$ cat src/rtl/fifo_sram_stream_adapter.sv
// fifo_sram_stream_adapter: valid/ready stream front-end for the fifoOnSRAM
// sequencer. Drives its active-low start/dataIn handshake, tracks fifoState,
// and returns each result on a valid/ready output stream.
// Optional feature macro: FIFO_ADAPT_PRIME_DROP_EN. When it is defined, the
// first DROP_COUNT completed transactions after reset are discarded.
module fifo_sram_stream_adapter #(
    parameter int unsigned TIMEOUT_CYCLES = 32,
    parameter int unsigned DROP_COUNT     = 12,
    parameter logic [3:0]  ST_SEQ_IDLE    = 4'd0,
    parameter logic [3:0]  ST_SEQ_DONE    = 4'd7
) (
    input  logic        fifoClk,
    input  logic        fifoRst,
    input  logic        s_valid,
    input  logic [15:0] s_data,
    output logic        s_ready,
    output logic        m_valid,
    output logic [15:0] m_data,
    input  logic        m_ready,
    output logic        start,
    output logic [15:0] dataIn,
    input  logic [3:0]  fifoState,
    input  logic [15:0] fifoDataOut,
    output logic [15:0] xferCount,
    output logic        errTimeout
);

    localparam logic [2:0] ST_IDLE      = 3'd0;
    localparam logic [2:0] ST_ISSUE     = 3'd1;
    localparam logic [2:0] ST_WAIT_DONE = 3'd2;
    localparam logic [2:0] ST_RELEASE   = 3'd3;
    localparam logic [2:0] ST_OUTPUT    = 3'd4;

    localparam int unsigned TCNT_W = 8;
    localparam logic [TCNT_W-1:0] TMO_LIMIT = TCNT_W'(TIMEOUT_CYCLES);

    logic [2:0]        state, state_n;
    logic [TCNT_W-1:0] tcnt, tcnt_n;
    logic              start_n;
    logic [15:0]       data_in_n;
    logic              m_valid_n;
    logic [15:0]       m_data_n;
    logic [15:0]       xfer_n;
    logic              err_n;

`ifdef FIFO_ADAPT_PRIME_DROP_EN
    localparam int unsigned DROP_W = (DROP_COUNT < 2) ? 1 : $clog2(DROP_COUNT + 1);
    logic [DROP_W-1:0] drop_cnt, drop_n;
`else
    localparam int unsigned unused_drop_count = DROP_COUNT;
`endif

    // Accept only when idle; decoded from the state register alone.
    assign s_ready = (state == ST_IDLE);

    // Next-state and next-output decode.
    always_comb begin
        state_n   = state;
        tcnt_n    = tcnt;
        start_n   = start;
        data_in_n = dataIn;
        m_valid_n = m_valid;
        m_data_n  = m_data;
        xfer_n    = xferCount;
        err_n     = errTimeout;
`ifdef FIFO_ADAPT_PRIME_DROP_EN
        drop_n    = drop_cnt;
`endif
        case (state)
            ST_IDLE: begin
                if (s_valid) begin
                    data_in_n = s_data;
                    start_n   = 1'b0;
                    tcnt_n    = '0;
                    state_n   = ST_ISSUE;
                end
            end
            ST_ISSUE: begin
                if (fifoState != ST_SEQ_IDLE) begin
                    tcnt_n  = '0;
                    state_n = ST_WAIT_DONE;
                end else if (tcnt == TMO_LIMIT) begin
                    err_n   = 1'b1;
                    start_n = 1'b1;
                    tcnt_n  = '0;
                    state_n = ST_IDLE;
                end else begin
                    tcnt_n = tcnt + TCNT_W'(1);
                end
            end
            ST_WAIT_DONE: begin
                if (fifoState == ST_SEQ_DONE) begin
                    m_data_n = fifoDataOut;
                    start_n  = 1'b1;
                    xfer_n   = xferCount + 16'd1;
                    tcnt_n   = '0;
                    state_n  = ST_RELEASE;
                end else if (tcnt == TMO_LIMIT) begin
                    err_n   = 1'b1;
                    start_n = 1'b1;
                    tcnt_n  = '0;
                    state_n = ST_IDLE;
                end else begin
                    tcnt_n = tcnt + TCNT_W'(1);
                end
            end
            ST_RELEASE: begin
                if (fifoState == ST_SEQ_IDLE) begin
                    tcnt_n = '0;
`ifdef FIFO_ADAPT_PRIME_DROP_EN
                    if (drop_cnt != '0) begin
                        drop_n  = drop_cnt - DROP_W'(1);
                        state_n = ST_IDLE;
                    end else begin
                        m_valid_n = 1'b1;
                        state_n   = ST_OUTPUT;
                    end
`else
                    m_valid_n = 1'b1;
                    state_n   = ST_OUTPUT;
`endif
                end else if (tcnt == TMO_LIMIT) begin
                    err_n   = 1'b1;
                    start_n = 1'b1;
                    tcnt_n  = '0;
                    state_n = ST_IDLE;
                end else begin
                    tcnt_n = tcnt + TCNT_W'(1);
                end
            end
            ST_OUTPUT: begin
                if (m_ready) begin
                    m_valid_n = 1'b0;
                    state_n   = ST_IDLE;
                end
            end
            default: begin
                start_n = 1'b1;
                tcnt_n  = '0;
                state_n = ST_IDLE;
            end
        endcase
    end

    // State and registered outputs; reset forces start high immediately.
    always_ff @(posedge fifoClk or posedge fifoRst) begin
        if (fifoRst) begin
            state      <= ST_IDLE;
            tcnt       <= '0;
            start      <= 1'b1;
            dataIn     <= '0;
            m_valid    <= 1'b0;
            m_data     <= '0;
            xferCount  <= '0;
            errTimeout <= 1'b0;
`ifdef FIFO_ADAPT_PRIME_DROP_EN
            drop_cnt   <= DROP_W'(DROP_COUNT);
`endif
        end else begin
            state      <= state_n;
            tcnt       <= tcnt_n;
            start      <= start_n;
            dataIn     <= data_in_n;
            m_valid    <= m_valid_n;
            m_data     <= m_data_n;
            xferCount  <= xfer_n;
            errTimeout <= err_n;
`ifdef FIFO_ADAPT_PRIME_DROP_EN
            drop_cnt   <= drop_n;
`endif
        end
    end

endmodule
$ cat config.mk
export PLATFORM = ihp-sg13g2
export DESIGN_NAME = fifo_sram_stream_adapter
export DESIGN_NICKNAME = d
export VERILOG_FILES = /design/src/rtl/fifo_sram_stream_adapter.sv
export SDC_FILE = /design/constraint.sdc
export NUM_CORES = 1
export LEC_CHECK = 0
export BUFFER_PORTS_ARGS = -buffer_cell sg13g2_buf_2
export CAP_MARGIN = 10
export CORE_MARGIN = 25
export CORE_UTILIZATION = 25
export DETAILED_ROUTE_END_ITERATION = 12
export PLACE_DENSITY = 0.44
export RECOVER_POWER = 100
export SLEW_MARGIN = 5
export SYNTH_ARGS = -nofsm -noshare
export SYNTH_HDL_FRONTEND = slang
export SYNTH_SLANG_ARGS = --single-unit
$ cat constraint.sdc
create_clock -name fifoClk -period 1.7 [get_ports fifoClk]
set_input_delay 0.085 -clock fifoClk [delete_from_list [all_inputs] [get_ports fifoClk]]
set_output_delay 0.085 -clock fifoClk [all_outputs]
set_load 0.005 [all_outputs]
==> flow_summary.toml <==
[layout]
utilization_pct = 36.0
filler_cell_count = 1252
layout-drive-gt1-share_pct = 14.2
area_of_the_multi_input_gates_um2 = 1860
antenna-diode-count = 0
design.final.nets = 428
area_delta_synth_final_pct = 40.9
layout.area.seq_um2 = 3040
finalNonFillerCells = 388
summed_area_of_non_filler_cells_in_the_final_layout_um2 = 7110

[detailed_routing]
first_pass_iters = 4
total_number_of_vias = 2175
detail_route.drc_violations = 0
wl_per_cell_um = 28.5
via_per_inst = 5.61
drt_first_iter_violations = 69
ant_nets = 0
finalWirelength_um = 11100

[global_route]
globalRouteTotalUtil_pct = 4.29
globalRoute.totalOverflow = 0
grt_max_degree = 17
grt_antenna_before_repair = 0
first_pass_grt_wire_length_um = 17200
via_count_of_the_first_global_routing_pass = 2394

[placement]
numPlacedInstances = 336
placed_cell_area_um2 = 5940
gpl.final_weighted_congestion = 0.547
post-dp-hpwl_um = 8610
buffer_ports.inserted = 91
place_worst_setup_slack_ps = 352

[worst_setup_path]
max_stage_delay_cell_worst_path = "nor4_1"
cp-end-kind = "register"
r2r_setup_slack_ps = 300
crit_chain = "or4_1 > nor4_1 > a21o_1 > o21ai_1 > a21o_1"
reg_to_reg_startpoint = "tcnt[0]$_DFFE_PP0P_"
worst-path-max-fanout = 7
cp_data_arrival_time_ps = 1580
cpPeakStageDelay_ps = 490
critical_path_class = "register to register"
worst-endpoint-required_ps = 1880
worst_path_most_repeated_cell = "a21o_1"
setup.worst_path.start_class = "register"
worstReg2RegEnd = "tcnt[5]$_DFFE_PP0P_"
ff2ff_path_depth = 5

[floorplanning]
core.rowCount = 37
core_region_area_um2 = 19700
initial_core_util_pct = 25.5
die_height_um = 192
die-area_um2 = 36900
tapCellCount = 0
top_level_ports = 92
floorplan.die.width_um = 192

[run_status]
failed_checks = "max-fanout violations"
run_status = "complete, but fails checks"

[logic_synthesis]
synth_nets = 274
synthTopCellsByArea = "dfrbpq_1 (60%), mux2_1 (12%), xnor2_1 (3.5%)"
ys_seq_area_share_pct = 60.2
postSynthRegisterBits = 62
synth_top_cell_area_share_pct = 60.2
avgSynthCellArea_um2 = 21.5
yosysTopAreaCell = "dfrbpq_1"
post_synth_num_cell_types = 28
netlist_instances = 234
synth-warning-count = 1
mappedNetlistArea_um2 = 5040

[power_and_ir_drop]
cellPowerDensity_nw_per_um2 = 782
p_leak_nw = 842
vdd.ir_drop.worst_mv = 6.36

[clock_tree]
number_of_clock_buffers_inserted_by_tritoncts = 17
cts-root-buf = "buf_8"
cts_tree = "built"
clock_sink_count = 62
clock_path_buffers = 2
cts_resized = 0
htree_num_levels = 4
worst_setup_hold_path_clk_slew_ps = 30
clock_latency_ps = 300

[timing]
totalNegativeSetupSlack_ps = 0
max_slew_headroom_pct = 74.9
fanout_violations = 1
fin_crit_sh_pct = 82.4
final.min_clock_period_ps = 1400
maxSlewViolCount = 0
report.final.setup_viol = 0
clock.fmax_mhz = 714
timing.final.ws_setup_ps = 299
slew_of_the_pin_with_the_lowest_slew_margin_ps = 630
timing_hold_violations_final = 0
unrepaired_setup_endpoints_after_global_routing = "no"
clock-skew-final_ps = 18.2

[worst_hold_path]
min_path_cells = 3
min_path_type = "primary input to register"
hold-path-endpoint = "start$_DFFE_PP1P_"
holdCritStartpoint = "s_valid"

[job]
cap_viol_max_count = 0
cell families (layout without fill, tap and decap cells):
family | count (synthesis) | count (layout) | synth area share [%]
xor gates and xnor gates | 18 | 18 | 5.18
DFF | 62 | 62 | 60.2
and+or+nand+nor | 80 | 80 | 15.3
AOI/OAI and AO/OA | 26 | 26 | 5.29
buffers and inverters | 16 | 170 | 2.45
muxes | 32 | 32 | 11.5
Yosys cell counts (all sizes together):
cell    count
or4         1
nor3        7
a21o        7
or3         3
inv         6
nand4       5
nand2      16
mux2       32
a221oi      1
and4        2
o21ai      12
nor2        9
nor2b       3
xor2        6
dfrbpq     62
a21oi       6
buf        10
nand3      11
and3        5
nand2b      7
nand3b      1
xnor2      12
and2        5
nor4        5
critical path: cells and delay by family, from the launching register on:
family / cells / cell delay (ps)
AO/OA/AOI/OAI: 3 / 370
flip-flops: 1 / 220
AND/OR/NAND/NOR: 2 / 710
worst max-delay path by stage:
stage	start	end	slack, ps
floorplan	fifoRst	dataIn[0]$_DFFE_PP0P_	320
global placement	state[1]$_DFFE_PP0P_	m_data[12]$_DFFE_PP0P_	390
detailed placement	state[1]$_DFFE_PP0P_	m_data[15]$_DFFE_PP0P_	350
CTS	state[1]$_DFFE_PP0P_	m_data[0]$_DFFE_PP0P_	350
global route	tcnt[7]$_DFFE_PP0P_	tcnt[5]$_DFFE_PP0P_	140
finish	tcnt[0]$_DFFE_PP0P_	tcnt[5]$_DFFE_PP0P_	300
what timing repair did:
| action | in CTS | in global routing |
|---|---|---|
| hold buffers | 33 | 0 |
| setup buffers | 0 | 0 |
| hold endpoints to repair | 33 | 0 |
stage by stage:
step | power (W) | hold slack [ps]
3_5_place_dp | 0.00372 | 277
5_1_grt | 0.00584 | 54.3
3_3_place_gp | 0.00372 | 272
4_1_cts | 0.00574 | 88.0
2_1_floorplan | 0.00323 | 212
6_report | 0.00556 | 89.2
report_power, final:
part | total [W] | internal [W] | switching [W]
combinational | 0.000814 | 0.000476 | 0.000337
clock | 0.00194 | 0.00141 | 0.000532
sequential | 0.00281 | 0.00261 | 0.000192
layout by cell type (no fill, tap or decap), types with 7 or more instances in the layout:
| master | netlist | routed |
|---|---|---|
| buf_1 | 3 | 74 |
| dfrbpq_1 | 62 | 62 |
| buf_2 | 6 | 38 |
| dlygate4sd3_1 | 0 | 33 |
| mux2_1 | 32 | 32 |
| nand2_1 | 15 | 16 |
| buf_16 | 0 | 16 |
| xnor2_1 | 12 | 12 |
| o21ai_1 | 12 | 12 |
| nand3_1 | 11 | 11 |
| nor2_1 | 9 | 9 |
| inv_1 | 6 | 8 |
| nor3_1 | 7 | 7 |
| nand2b_1 | 7 | 7 |
| a21o_1 | 7 | 7 |
state kept, by name, summed over array words and instances, names as in the netlist:
register / cells
tcnt: 8
m_valid: 1
errTimeout: 1
m_data: 16
dataIn: 16
xferCount: 16
start: 1
state: 3
final cells by class:
cell class / count / area share [%]
sequential: 62 / 42.7
multi-input combinational: 156 / 26.1
timing repair buffer: 145 / 20.0
clock buffer: 17 / 10.5
inverter: 6 / 0.460
clock inverter: 2 / 0.153
layer usage:
| metal | GRT usage [%] | wire length, µm | vias up | share of wire (%) |
|---|---|---|---|---|
| Metal1 | - | - | 1178 | - |
| Metal2 | 9.99 | 5680 | 991 | 51 |
| Metal3 | 7.43 | 5380 | 4 | 49 |
| Metal4 | 0 | 1 | 2 | 0.0090 |
| Metal5 | 0 | 6 | - | 0.054 |
No activity file was read; power rests on OpenSTA's default activity.
